===== src/rtl/memory_arbiter_if.sv =====
// Client and memory-manager signal bundle for memory_arbiter.
// slave is the arbiter's view; master is the view of whatever drives the clients and manager.
interface memory_arbiter_if;
    logic       c0Request;
    logic       c0Write;
    logic [8:0] c0XCoord;
    logic [7:0] c0YCoord;
    logic [7:0] c0WriteData;
    logic       c0Done;
    logic       c0Error;
    logic [7:0] c0ReadData;
    logic       c1Request;
    logic       c1Write;
    logic [8:0] c1XCoord;
    logic [7:0] c1YCoord;
    logic [7:0] c1WriteData;
    logic       c1Done;
    logic       c1Error;
    logic [7:0] c1ReadData;
    logic [8:0] memoryXCoord;
    logic [7:0] memoryYCoord;
    logic       memoryReadRequest;
    logic       memoryWriteRequest;
    logic [7:0] memoryWriteData;
    logic [7:0] memoryReadData;
    logic       memoryReadComplete;
    logic       memoryWriteComplete;
    logic       busy;
    logic       grantOwner;

    modport slave (
        input  c0Request, c0Write, c0XCoord, c0YCoord, c0WriteData,
        input  c1Request, c1Write, c1XCoord, c1YCoord, c1WriteData,
        input  memoryReadData, memoryReadComplete, memoryWriteComplete,
        output c0Done, c0Error, c0ReadData, c1Done, c1Error, c1ReadData,
        output memoryXCoord, memoryYCoord, memoryReadRequest, memoryWriteRequest,
        output memoryWriteData, busy, grantOwner
    );

    modport master (
        output c0Request, c0Write, c0XCoord, c0YCoord, c0WriteData,
        output c1Request, c1Write, c1XCoord, c1YCoord, c1WriteData,
        output memoryReadData, memoryReadComplete, memoryWriteComplete,
        input  c0Done, c0Error, c0ReadData, c1Done, c1Error, c1ReadData,
        input  memoryXCoord, memoryYCoord, memoryReadRequest, memoryWriteRequest,
        input  memoryWriteData, busy, grantOwner
    );
endinterface


===== src/rtl/memory_arbiter.sv =====
// Round-robin arbiter sharing the frame-buffer manager port between two clients,
// with a watchdog that aborts transactions whose completion pulse never arrives.
module memory_arbiter #(
    parameter int unsigned TIMEOUT_CYCLES = 15
) (
    input logic clock,
    input logic reset,
    memory_arbiter_if.slave bus
);
    typedef enum logic [1:0] {
        IDLE = 2'd0,
        BUSY = 2'd1,
        DONE = 2'd2
    } state_t;

    state_t     state;
    logic       lastGrant;
    logic       isWrite;
    logic [7:0] timeoutCount;
    logic       anyRequest;
    logic       winner;
    logic       matchComplete;
    logic       timeoutHit;

    // Winner selection and decode of the completion pulse that matches the current operation
    always_comb begin
        anyRequest    = bus.c0Request | bus.c1Request;
        winner        = 1'b0;
        matchComplete = 1'b0;
        timeoutHit    = (timeoutCount == 8'(TIMEOUT_CYCLES - 1));
        if (bus.c0Request && bus.c1Request) begin
            winner = ~lastGrant;
        end else if (bus.c1Request) begin
            winner = 1'b1;
        end else begin
            winner = 1'b0;
        end
        if (isWrite) begin
            matchComplete = bus.memoryWriteComplete;
        end else begin
            matchComplete = bus.memoryReadComplete;
        end
    end

    // Arbitration FSM; every output is a register so the manager and clients see glitch-free lines
    always_ff @(posedge clock or posedge reset) begin
        if (reset) begin
            state                  <= IDLE;
            lastGrant              <= 1'b1;
            isWrite                <= 1'b0;
            timeoutCount           <= 8'd0;
            bus.grantOwner         <= 1'b0;
            bus.busy               <= 1'b0;
            bus.memoryReadRequest  <= 1'b0;
            bus.memoryWriteRequest <= 1'b0;
            bus.memoryXCoord       <= 9'd0;
            bus.memoryYCoord       <= 8'd0;
            bus.memoryWriteData    <= 8'd0;
            bus.c0Done             <= 1'b0;
            bus.c1Done             <= 1'b0;
            bus.c0Error            <= 1'b0;
            bus.c1Error            <= 1'b0;
            bus.c0ReadData         <= 8'd0;
            bus.c1ReadData         <= 8'd0;
        end else begin
            case (state)
                IDLE: begin
                    if (anyRequest) begin
                        lastGrant      <= winner;
                        bus.grantOwner <= winner;
                        bus.busy       <= 1'b1;
                        timeoutCount   <= 8'd0;
                        state          <= BUSY;
                        if (winner) begin
                            isWrite                <= bus.c1Write;
                            bus.memoryWriteRequest <= bus.c1Write;
                            bus.memoryReadRequest  <= ~bus.c1Write;
                            bus.memoryXCoord       <= bus.c1XCoord;
                            bus.memoryYCoord       <= bus.c1YCoord;
                            bus.memoryWriteData    <= bus.c1WriteData;
                        end else begin
                            isWrite                <= bus.c0Write;
                            bus.memoryWriteRequest <= bus.c0Write;
                            bus.memoryReadRequest  <= ~bus.c0Write;
                            bus.memoryXCoord       <= bus.c0XCoord;
                            bus.memoryYCoord       <= bus.c0YCoord;
                            bus.memoryWriteData    <= bus.c0WriteData;
                        end
                    end
                end
                BUSY: begin
                    // A real completion wins over a watchdog expiry landing on the same edge
                    if (matchComplete || timeoutHit) begin
                        bus.memoryReadRequest  <= 1'b0;
                        bus.memoryWriteRequest <= 1'b0;
                        state                  <= DONE;
                        if (bus.grantOwner) begin
                            bus.c1Done  <= 1'b1;
                            bus.c1Error <= ~matchComplete;
                            if (!isWrite) begin
                                bus.c1ReadData <= matchComplete ? bus.memoryReadData : 8'd0;
                            end
                        end else begin
                            bus.c0Done  <= 1'b1;
                            bus.c0Error <= ~matchComplete;
                            if (!isWrite) begin
                                bus.c0ReadData <= matchComplete ? bus.memoryReadData : 8'd0;
                            end
                        end
                    end else begin
                        timeoutCount <= timeoutCount + 8'd1;
                    end
                end
                DONE: begin
                    bus.c0Done  <= 1'b0;
                    bus.c1Done  <= 1'b0;
                    bus.c0Error <= 1'b0;
                    bus.c1Error <= 1'b0;
                    bus.busy    <= 1'b0;
                    state       <= IDLE;
                end
                default: begin
                    bus.memoryReadRequest  <= 1'b0;
                    bus.memoryWriteRequest <= 1'b0;
                    bus.c0Done             <= 1'b0;
                    bus.c1Done             <= 1'b0;
                    bus.busy               <= 1'b0;
                    state                  <= IDLE;
                end
            endcase
        end
    end
endmodule


===== src/flat_wrapper.sv =====
// flat-port wrapper written by rule: the top's interface ports become plain ports
module memory_arbiter_flat 
#(
    parameter int unsigned TIMEOUT_CYCLES = 15
)
  (clock, reset, bus_c0Request, bus_c0Write, bus_c0XCoord, bus_c0YCoord, bus_c0WriteData, bus_c1Request, bus_c1Write, bus_c1XCoord, bus_c1YCoord, bus_c1WriteData, bus_memoryReadData, bus_memoryReadComplete, bus_memoryWriteComplete, bus_c0Done, bus_c0Error, bus_c0ReadData, bus_c1Done, bus_c1Error, bus_c1ReadData, bus_memoryXCoord, bus_memoryYCoord, bus_memoryReadRequest, bus_memoryWriteRequest, bus_memoryWriteData, bus_busy, bus_grantOwner);
  memory_arbiter_if bus_i ();
  input logic clock;
  input logic reset;
  input wire logic [$bits(bus_i.c0Request)-1:0] bus_c0Request;
  input wire logic [$bits(bus_i.c0Write)-1:0] bus_c0Write;
  input wire logic [$bits(bus_i.c0XCoord)-1:0] bus_c0XCoord;
  input wire logic [$bits(bus_i.c0YCoord)-1:0] bus_c0YCoord;
  input wire logic [$bits(bus_i.c0WriteData)-1:0] bus_c0WriteData;
  input wire logic [$bits(bus_i.c1Request)-1:0] bus_c1Request;
  input wire logic [$bits(bus_i.c1Write)-1:0] bus_c1Write;
  input wire logic [$bits(bus_i.c1XCoord)-1:0] bus_c1XCoord;
  input wire logic [$bits(bus_i.c1YCoord)-1:0] bus_c1YCoord;
  input wire logic [$bits(bus_i.c1WriteData)-1:0] bus_c1WriteData;
  input wire logic [$bits(bus_i.memoryReadData)-1:0] bus_memoryReadData;
  input wire logic [$bits(bus_i.memoryReadComplete)-1:0] bus_memoryReadComplete;
  input wire logic [$bits(bus_i.memoryWriteComplete)-1:0] bus_memoryWriteComplete;
  output wire logic [$bits(bus_i.c0Done)-1:0] bus_c0Done;
  output wire logic [$bits(bus_i.c0Error)-1:0] bus_c0Error;
  output wire logic [$bits(bus_i.c0ReadData)-1:0] bus_c0ReadData;
  output wire logic [$bits(bus_i.c1Done)-1:0] bus_c1Done;
  output wire logic [$bits(bus_i.c1Error)-1:0] bus_c1Error;
  output wire logic [$bits(bus_i.c1ReadData)-1:0] bus_c1ReadData;
  output wire logic [$bits(bus_i.memoryXCoord)-1:0] bus_memoryXCoord;
  output wire logic [$bits(bus_i.memoryYCoord)-1:0] bus_memoryYCoord;
  output wire logic [$bits(bus_i.memoryReadRequest)-1:0] bus_memoryReadRequest;
  output wire logic [$bits(bus_i.memoryWriteRequest)-1:0] bus_memoryWriteRequest;
  output wire logic [$bits(bus_i.memoryWriteData)-1:0] bus_memoryWriteData;
  output wire logic [$bits(bus_i.busy)-1:0] bus_busy;
  output wire logic [$bits(bus_i.grantOwner)-1:0] bus_grantOwner;
  assign bus_i.c0Request = bus_c0Request;
  assign bus_i.c0Write = bus_c0Write;
  assign bus_i.c0XCoord = bus_c0XCoord;
  assign bus_i.c0YCoord = bus_c0YCoord;
  assign bus_i.c0WriteData = bus_c0WriteData;
  assign bus_i.c1Request = bus_c1Request;
  assign bus_i.c1Write = bus_c1Write;
  assign bus_i.c1XCoord = bus_c1XCoord;
  assign bus_i.c1YCoord = bus_c1YCoord;
  assign bus_i.c1WriteData = bus_c1WriteData;
  assign bus_i.memoryReadData = bus_memoryReadData;
  assign bus_i.memoryReadComplete = bus_memoryReadComplete;
  assign bus_i.memoryWriteComplete = bus_memoryWriteComplete;
  assign bus_c0Done = bus_i.c0Done;
  assign bus_c0Error = bus_i.c0Error;
  assign bus_c0ReadData = bus_i.c0ReadData;
  assign bus_c1Done = bus_i.c1Done;
  assign bus_c1Error = bus_i.c1Error;
  assign bus_c1ReadData = bus_i.c1ReadData;
  assign bus_memoryXCoord = bus_i.memoryXCoord;
  assign bus_memoryYCoord = bus_i.memoryYCoord;
  assign bus_memoryReadRequest = bus_i.memoryReadRequest;
  assign bus_memoryWriteRequest = bus_i.memoryWriteRequest;
  assign bus_memoryWriteData = bus_i.memoryWriteData;
  assign bus_busy = bus_i.busy;
  assign bus_grantOwner = bus_i.grantOwner;
  memory_arbiter #(.TIMEOUT_CYCLES(TIMEOUT_CYCLES)) u_core (.clock(clock), .reset(reset), .bus(bus_i));
endmodule

===== config.mk =====
export PLATFORM = asap7
export DESIGN_NAME = memory_arbiter_flat
export DESIGN_NICKNAME = d
export VERILOG_FILES = /design/src/rtl/memory_arbiter_if.sv /design/src/rtl/memory_arbiter.sv /design/src/flat_wrapper.sv
export SDC_FILE = /design/constraint.sdc
export NUM_CORES = 1
export LEC_CHECK = 0
export BUFFER_PORTS_ARGS = -buffer_cell BUFx2_ASAP7_75t_R
export CORE_MARGIN = 2
export CORE_UTILIZATION = 57
export CORNER = TC
export DETAILED_ROUTE_END_ITERATION = 10
export PLACE_DENSITY = 0.95
export SYNTH_ARGS = -nofsm -noshare
export SYNTH_HDL_FRONTEND = slang
export SYNTH_SLANG_ARGS = --single-unit

===== constraint.sdc =====
# times in ps, capacitances in fF
create_clock -name clock -period 560 [get_ports clock]
set_clock_uncertainty 15 [all_clocks]
set_input_delay 28 -clock clock [delete_from_list [all_inputs] [get_ports clock]]
set_output_delay 28 -clock clock [all_outputs]
set_load 1 [all_outputs]

After elaboration in Yosys (flattened, before gate mapping):

Cells that the tools add are included.

* output and inout bits: 49
* input bits: 66
* flip-flop bits (word level): 61
* logic and storage cells: 86

* bitwise operators: 10
* reduce and logical (&&, ||, !) cells: 16
* add/subtract/negate cells: 1
* mux-type cells: 34
* eq/ne operators: 8

Operators by type and width (count)
* 2-to-1 mux 8 bit: 5
* AND reduction 3 bit: 6
* 2-to-1 mux 1 bit: 17
* one-hot mux 8 bit (2 select lines): 1
* one-hot mux 1 bit (2 select lines): 5
* 2-to-1 mux 9 bit: 1
* NOT 1 bit: 9
* adder 8 x 1 -> 8 bit (second input constant): 1
* == test 8 x 4 -> 1 bit (second input constant): 1
* AND reduction 4 bit: 2
* != test 2 x 1 -> 1 bit (second input constant): 3
* one-hot mux 1 bit (3 select lines): 2
* AND reduction 2 bit: 3
* 2-to-1 mux 2 bit: 2
* != test 2 bit (second input constant): 2
* one-hot mux 2 bit (2 select lines): 1
* nonzero test 2 bit: 2
* == test 2 x 1 -> 1 bit (second input constant): 1
* == test 2 bit (second input constant): 1
* zero test 2 bit: 1
* logical AND 1 bit: 1
* logical OR 1 bit: 1
* bitwise OR 1 bit: 1

Depth between registers and ports, before layout:

Gate-level depths: netlist (run 1).

* depth after elaboration: 5
* mapped depth: 7
* depth with buffers taken out: 5

Worst setup path after synthesis (run 1):

Ideal clock, no wire load.

* path type: register to register
* start point: register u_core.timeoutCount[6]
* end point: register u_core.timeoutCount[7]
* data required time: 516.8 ps
* arrival: 245.3 ps
* path buffers: 1
* setup time: 28.2 ps
* slack: 271.5 ps
* cell stages (with the launch flop): 7
* period minus slack after synthesis: 288.5 ps
* cell sequence: DFFASRHQNx1 AND2x4 AND5x2 OR3x1 BUFx3 OR4x1 OAI21x1

* longest elaborated chain between the ends: 4
* elaborated cells between the ends (all ways): 7
* classes of those cells: add/sub (1); eq/ne (2); mux (2); reduce/logical (2)

Ends and longest elaborated chain
* start, declared: line memory_arbiter.sv:19 `logic [7:0] timeoutCount;`
* start signal, assigned: line memory_arbiter.sv:111 `timeoutCount <= timeoutCount + 8'd1;`
* branches (longest 4 deep; another with adder 8 x 1 -> 8 bit)

Several ways; the timed one is not identified. The select of a mux whose other input is x is not followed.
A chain may end at the register's enable or synchronous reset.

Worst setup path in the final report (run 1):

* start point: register u_core.state[1]
* end point: register u_core.timeoutCount[2]

* longest elaborated chain between the ends: 3
* elaborated cells between the ends (all ways): 7
* classes of those cells: eq/ne (3); mux (1); reduce/logical (3)

Ends and longest elaborated chain
* start, declared: line memory_arbiter.sv:16 `state_t state;`
* start signal, assigned: line memory_arbiter.sv:48 `state <= IDLE;`
* start signal, assigned: line memory_arbiter.sv:73 `state <= BUSY;`
* start signal, assigned: line memory_arbiter.sv:96 `state <= DONE;`
* == test 2 x 1 -> 1 bit or zero test 2 bit (tied branches): line memory_arbiter.sv:66 `case (state)`
* != test 2 bit (no line), or another cell as far along
* AND reduction 3 bit (no line)

Parallel ways exist; a longest one is shown, timed or not.

==> run_results.csv, run 1 <==
group,metric,value,unit
timing,fin_ws,181,ps
status,status,"finished clean",
logic_synthesis,synth_ff_type,"DFFASRHQNx1",
clocking,clk_latency,63,ps
floorplanning,rows,32,
logic_synthesis,yosys.cell_types.count,33,
route,viasPerCell,6.62,
logic_synthesis,synth_top_area_share,49.4,%
final_layout,syn_to_final_growth,40.3,%
global_routing,track_usage,10.0,%
final_layout,num-fill-cells,265,
timing,hold_viol,0,
place,gp_congestion,0.549,
clocking,cts_made_buffers,9,
floorplanning,core,77.4,um^2
worst_setup_path,path_max_fanout,18,
clocking,cts_max_level,3,
worst_setup_path,path_cells,"OA21x2 > NAND2x1 > OA31x2 > AO21x1 > OA211x2",
route,drt-initial-drc-count,101,
logic_synthesis,synth_top_area_cell,"DFFASRHQNx1",
clocking,clockBufferDepth,2,
final_layout,nets,649,
worst_setup_path,path_buf_inv,0,
timing,report.final.slew_viol_count,0,
clocking,clk_pin_slew,30,ps
timing,rsz0062_at_grt,"no",
route,drtPass1Iterations,4,
worst_setup_path,critical-path-slowest-cell,"DFFASRHQNx1",
place,port_buffers,114,
floorplanning,die_h,13.1,um
logic_synthesis,synth_compound_area_share,25.8,%
worst_setup_path,startpoint_type,"register",
logic_synthesis,syn-instance-count,335,
timing,fin_tns_setup,0,ps
min_path,min_path_type,"input port to async pin",
floorplanning,die_area,171,um^2
place,dp_worst_setup_slack,193,ps
global_routing,grt_pass1_vias,4009,
logic_synthesis,synth_area_per_cell,0.140,um^2
floorplanning,ioPinCount,115,
route,drc_errors,0,
timing,tightest_slew,276,ps
logic_synthesis,async_reset_ff_share,100,%
final_layout,final_common_cell,"BUFx2",
route,antenna_left,0,
timing,fmax,2.64,GHz
global_routing,gr-total-overflow,0,
clocking,cts.sinks,61,
final_layout,antenna_cells,0,
power_and_ir_drop,cellLeakagePower,44.5,nW
timing,maxSlewHeadroom,13.8,%
logic_synthesis,synth-seq-area-share,49.4,%
timing,setup_violations,0,
logic_synthesis,ys.warnings.count,1,
worst_setup_path,worstPathArrival,411,ps
logic_synthesis,synthAdderAreaFrac,0,%
final_layout,final_cell_mix,"BUFx2, INVx1, DFFASRHQNx1, TIEHIx1, NAND2x1",
logic_synthesis,synth-simple-area-share,13.7,%
timing,fin_crit_sh,67.8,%
global_routing,grt_max_degree,62,
worst_setup_path,max_stage_delay,97,ps
route,dr_wl_m4,264,um
logic_synthesis,synth_comb_area_leader,"compound AO/OA/AOI/OAI gates",
worst_setup_path,end_kind,"register",
power_and_ir_drop,vdd.ir_drop.worst,2710,uV
clocking,root_buffer,"BUFx2",
worst_setup_path,critPathKind,"register to register",
route,wl,1.39,mm
clocking,cts_setup_buffers,0,
clocking,cts_tree,"built",
power_and_ir_drop,p_per_area,10200,nW/um^2
logic_synthesis,syn-cell-area,46.8,um^2
route,wl_per_cell,2.13,um
floorplanning,start_util,60.4,%
timing,finalCriticalPeriod,379,ps
clocking,cts_resized,0,
worst_setup_path,crit_required,591,ps
worst_setup_path,cp_top_family,"compound AO/OA/AOI/OAI gates",
route,wl_m2,388,um
job,drv_cap,0,
clocking,ctsHoldBuffers,74,
logic_synthesis,synth_xor_area_share,0,%
floorplanning,die_w,13.1,um
place,dp_hpwl,874,um
global_routing,grt_pass1_wl,2.14,mm
final_layout,drive_above_1_share,46.1,%
logic_synthesis,ys_ff_latch,61,
logic_synthesis,synth.top_cells.by_area,"DFFASRHQNx1, INVx1, AOI21x1",
route,wl_m3,667,um
route,vias,4304,
[sequential cells by signal, summed over array words and instances (netlist names)]
signal / count
u_core.bus.memoryWriteData: 8
u_core.bus.memoryYCoord: 8
u_core.bus.c0Error: 1
u_core.bus.grantOwner: 1
u_core.isWrite: 1
u_core.state: 2
u_core.bus.c0Done: 1
u_core.bus.memoryWriteRequest: 1
u_core.bus.busy: 1
u_core.bus.memoryReadRequest: 1
u_core.lastGrant: 1
u_core.bus.c1ReadData: 8
u_core.bus.c1Error: 1
u_core.bus.c1Done: 1
u_core.bus.c0ReadData: 8
u_core.timeoutCount: 8
u_core.bus.memoryXCoord: 9
[metal layers]
layer | vias to the layer above | share of wire [%] | track usage [%]
M6 | 0 | 0 | 0
M1 | 1530 | - | -
M5 | 0 | 4.6 | 2.93
M7 | - | 0 | 0
M4 | 68 | 19 | 7.13
M2 | 2222 | 28 | 18.5
M3 | 484 | 48 | 20.5
[cell usage after synthesis, drive strengths merged, types with 8 or more instances]
library cell	count
INV	86
AO32	12
OAI21	9
AO21	9
DFFASRHQN	61
AOI21	27
OA211	26
NAND2	31
OA21	9
AND2	9
AO22	8
BUF	17
[stage by stage]
step / power, mW / utilization [%] / cell area [um^2] / std cells / hold WS (ps)
floorplan: 0.465 / - / 49.4 / 395 / 19.4
global placement: 0.537 / 75.4 / 58.4 / 558 / 37.5
detailed placement: 0.545 / 75.4 / 58.4 / 558 / 37.9
CTS: 0.661 / 84.4 / 65.3 / 646 / 0.779
global route: 0.695 / 84.7 / 65.6 / 650 / -0.654
finish: 0.672 / 84.7 / 65.6 / 650 / 1.58
[worst register-to-register path: stages, from the launching register on]
cell	delay, ps
DFFASRHQNx1	97
OA21x2	42
NAND2x1	85
OA31x2	73
AO21x1	25
OA211x2	27
[where the power goes]
part	internal (mW)	total (mW)	switching, mW	leakage [nW]
combinational	0.162	0.330	0.168	32.1
sequential	0.202	0.252	0.0494	10.5
clock	0.0472	0.0906	0.0435	1.88
[cell families after synthesis]
kind of cell / Yosys count
compound gates: 103
buf+inv: 103
flops: 61
other cells: 1
simple gates: 67
[worst paths after layout]
check	to	slack, ps	start	cells after the start
hold reg to reg	u_core.bus.memoryXCoord[1]	42	u_core.bus.memoryXCoord[1]	1
setup / recovery	u_core.timeoutCount[2]	181	u_core.state[1]	5
setup reg to reg	u_core.timeoutCount[2]	181	u_core.state[1]	5
min in group clock	u_core.bus.memoryYCoord[5]	3	bus_c0YCoord[5]	5
max in group asynchronous	u_core.lastGrant	405	reset	2
hold / removal	u_core.bus.c1ReadData[0]	2	reset	2
[cell type report]
cell class	instances	area (um^2)	area share (%)
multi-input combinational	170	18.4	28.1
tie	61	2.67	4.07
inverter	86	3.79	5.78
sequential	61	23.1	35.2
timing repair buffer	194	14.2	21.6
clock buffer	14	1.56	2.38
tap	64	1.87	2.84
(Power assumes the default switching activity.)
==> run 2, diff against run 1 <==
Settings changed: CORE_UTILIZATION 57 to 47, PLACE_DENSITY 0.95 to 0.87.
Clock period 560 ps to 330 ps, I/O delays scaled along.
==> run 2 against run 1 <==
Compared with the run above: register-to-register slack got worse by 160 ps; largest power group unchanged; die area is 15% higher; first-iteration DRC count is 19% higher; critical path type unchanged; non-clock buffer count is 74 higher; flip-flop and latch count unchanged; critical path depth up 2; count of clock-buffer cells in the layout is 2 lower; via count rose by 3.7%; clock power rose by 67%; setup slack worse by 160 ps; power grew 83%; fmax grew 21%.
==> run_results.csv, run 2 (same netlist as run 1, synthesis figures left out) <==
group,metric,value,unit
status,status,"finished clean",
place,gp_congestion,0.587,
global_routing,grt_pass1_wl,2.01,mm
timing,fin_crit_sh,94.8,%
clocking,clockBufferDepth,2,
power_and_ir_drop,power,1.23,mW
route,wl_per_cell,1.82,um
route,antenna_left,0,
timing,rsz0062_at_grt,"no",
clocking,clk_pin_slew,34,ps
timing,setup_violations,0,
route,drc_errors,0,
min_path,min_path_type,"input port to register",
final_layout,largest_reg_flops,9,
place,dp_hpwl,874,um
worst_setup_path,crit_required,361,ps
place,dpl_cell_area,59.3,um^2
global_routing,grt_max_degree,53,
final_layout,seqCellArea,23.1,um^2
final_layout,final_common_cell,"BUFx2",
final_layout,fin_area,71.6,um^2
worst_setup_path,r2r_end,"u_core.bus.memoryWriteData[1]",
timing,fin_tns_setup,0,ps
timing,tightest_slew,178,ps
global_routing,gr-total-overflow,0,
worst_setup_path,startpoint_type,"register",
place,place_inst,572,
min_path,hold_end,"u_core.timeoutCount[4]",
route,wl,1.34,mm
final_layout,largest-register,"u_core.bus.memoryXCoord",
route,viasPerCell,6.08,
power_and_ir_drop,vdd.ir_drop.worst,6030,uV
floorplanning,die_w,14.0,um
final_layout,fin_cells,734,
route,drtPass1Iterations,4,
floorplanning,rows,36,
worst_setup_path,path_max_fanout,52,
floorplanning,core,96.1,um^2
timing,hold_viol,0,
floorplanning,die_area,195,um^2
min_path,min_path_cells,4,
clocking,cts_max_level,3,
worst_setup_path,worstPathArrival,344,ps
worst_setup_path,reg2reg_slack,17,ps
clocking,cts.sinks,61,
worst_setup_path,critPathKind,"register to register",
route,drt-initial-drc-count,120,
timing,finalCriticalPeriod,313,ps
worst_setup_path,worstRegToRegCells,7,
clocking,cts_tree,"built",
final_layout,final_cell_mix,"BUFx2, INVx1, DFFASRHQNx1, TIEHIx1, NAND2x1",
route,vias,4463,
timing,fmax,3.20,GHz
floorplanning,ioPinCount,115,
floorplanning,start_util,48.7,%
final_layout,multi_input_area,18.4,um^2
timing,report.final.slew_viol_count,0,
worst_setup_path,r2r-start,"u_core.lastGrant",
global_routing,track_usage,7.86,%
final_layout,utilization,74.5,%
final_layout,nets,723,
timing,maxSlewHeadroom,44.2,%
job,drv_cap,0,
final_layout,syn_to_final_growth,53.0,%
power_and_ir_drop,cellLeakagePower,50.6,nW
clocking,clk_latency,62,ps
min_path,hold_start,"bus_memoryWriteComplete",
global_routing,grt_pass1_vias,4141,
clocking,root_buffer,"BUFx2",
power_and_ir_drop,p_per_area,17200,nW/um^2
final_layout,drive_above_1_share,52.3,%
worst_setup_path,end_kind,"register",
final_layout,num-fill-cells,429,
place,port_buffers,114,
final_layout,antenna_cells,0,
floorplanning,die_h,14.0,um
clocking,cts_made_buffers,9,
[run 2: stage by stage]
| step | hold WS, ps | setup slack [ps] |
|---|---|---|
| 4_1_cts | -27.1 | 5.63 |
| 2_1_floorplan | 7.88 | 41.5 |
| 3_3_place_gp | 26.6 | 39.0 |
| 5_1_grt | 0.501 | 11.6 |
| 3_5_place_dp | 26.8 | 32.7 |
| 6_report | 5.29 | 17.0 |
[run 2: how the worst max path moves through the flow]
stage,startpoint,end,slack [ps],depth (start not counted)
finish,u_core.lastGrant,u_core.bus.memoryWriteData[1],17,7
CTS,u_core.state[1],u_core.bus.memoryYCoord[6],6,6
detailed placement,u_core.isWrite,u_core.bus.c0ReadData[2],33,6
global placement,u_core.isWrite,u_core.bus.c0ReadData[4],39,6
global route,u_core.state[1],u_core.bus.memoryXCoord[0],12,7
floorplan,u_core.timeoutCount[6],u_core.timeoutCount[7],41,6
[run 2: per-layer routing]
layer / global-route usage, % / wire, um / up-vias
M1: - / - / 1680
M2: 14.4 / 399 / 2346
M3: 16.2 / 659 / 367
M4: 5.40 / 222 / 70
M5: 2.42 / 55 / 0
M6: 0 / 0 / 0
M7: 0 / 0 / -
[run 2: power breakdown]
group,switching (mW),leakage (nW),internal [mW]
sequential,0.0702,10.5,0.343
combinational,0.314,38.2,0.350
clock,0.0831,1.85,0.0683
total,0.467,50.6,0.761
[run 2: layout make-up]
class                           instances  area share [%]
Clock buffer                           12            1.73
Multi-Input combinational cell        170            25.8
Timing Repair Buffer                  268            27.8
Tie cell                               61            3.73
Sequential cell                        61            32.3
Tap cell                               72            2.93
Inverter                               86            5.30
Clock inverter                          4           0.469
[run 2: critical path, stage by stage (launching register included)]
cell and delay (ps):
DFFASRHQNx1 81, OAI21x1 25, BUFx6f 37, NAND2x1 17, OA211x2 40, BUFx2 23
AOI21x1 13, BUFx2 21
[run 2: repair_timing]
item,CTS,global route
gates resized for setup,0,0
hold endpoints to repair,83,46
setup endpoints to repair,0,20
setup buffers,0,2
hold buffers,119,25
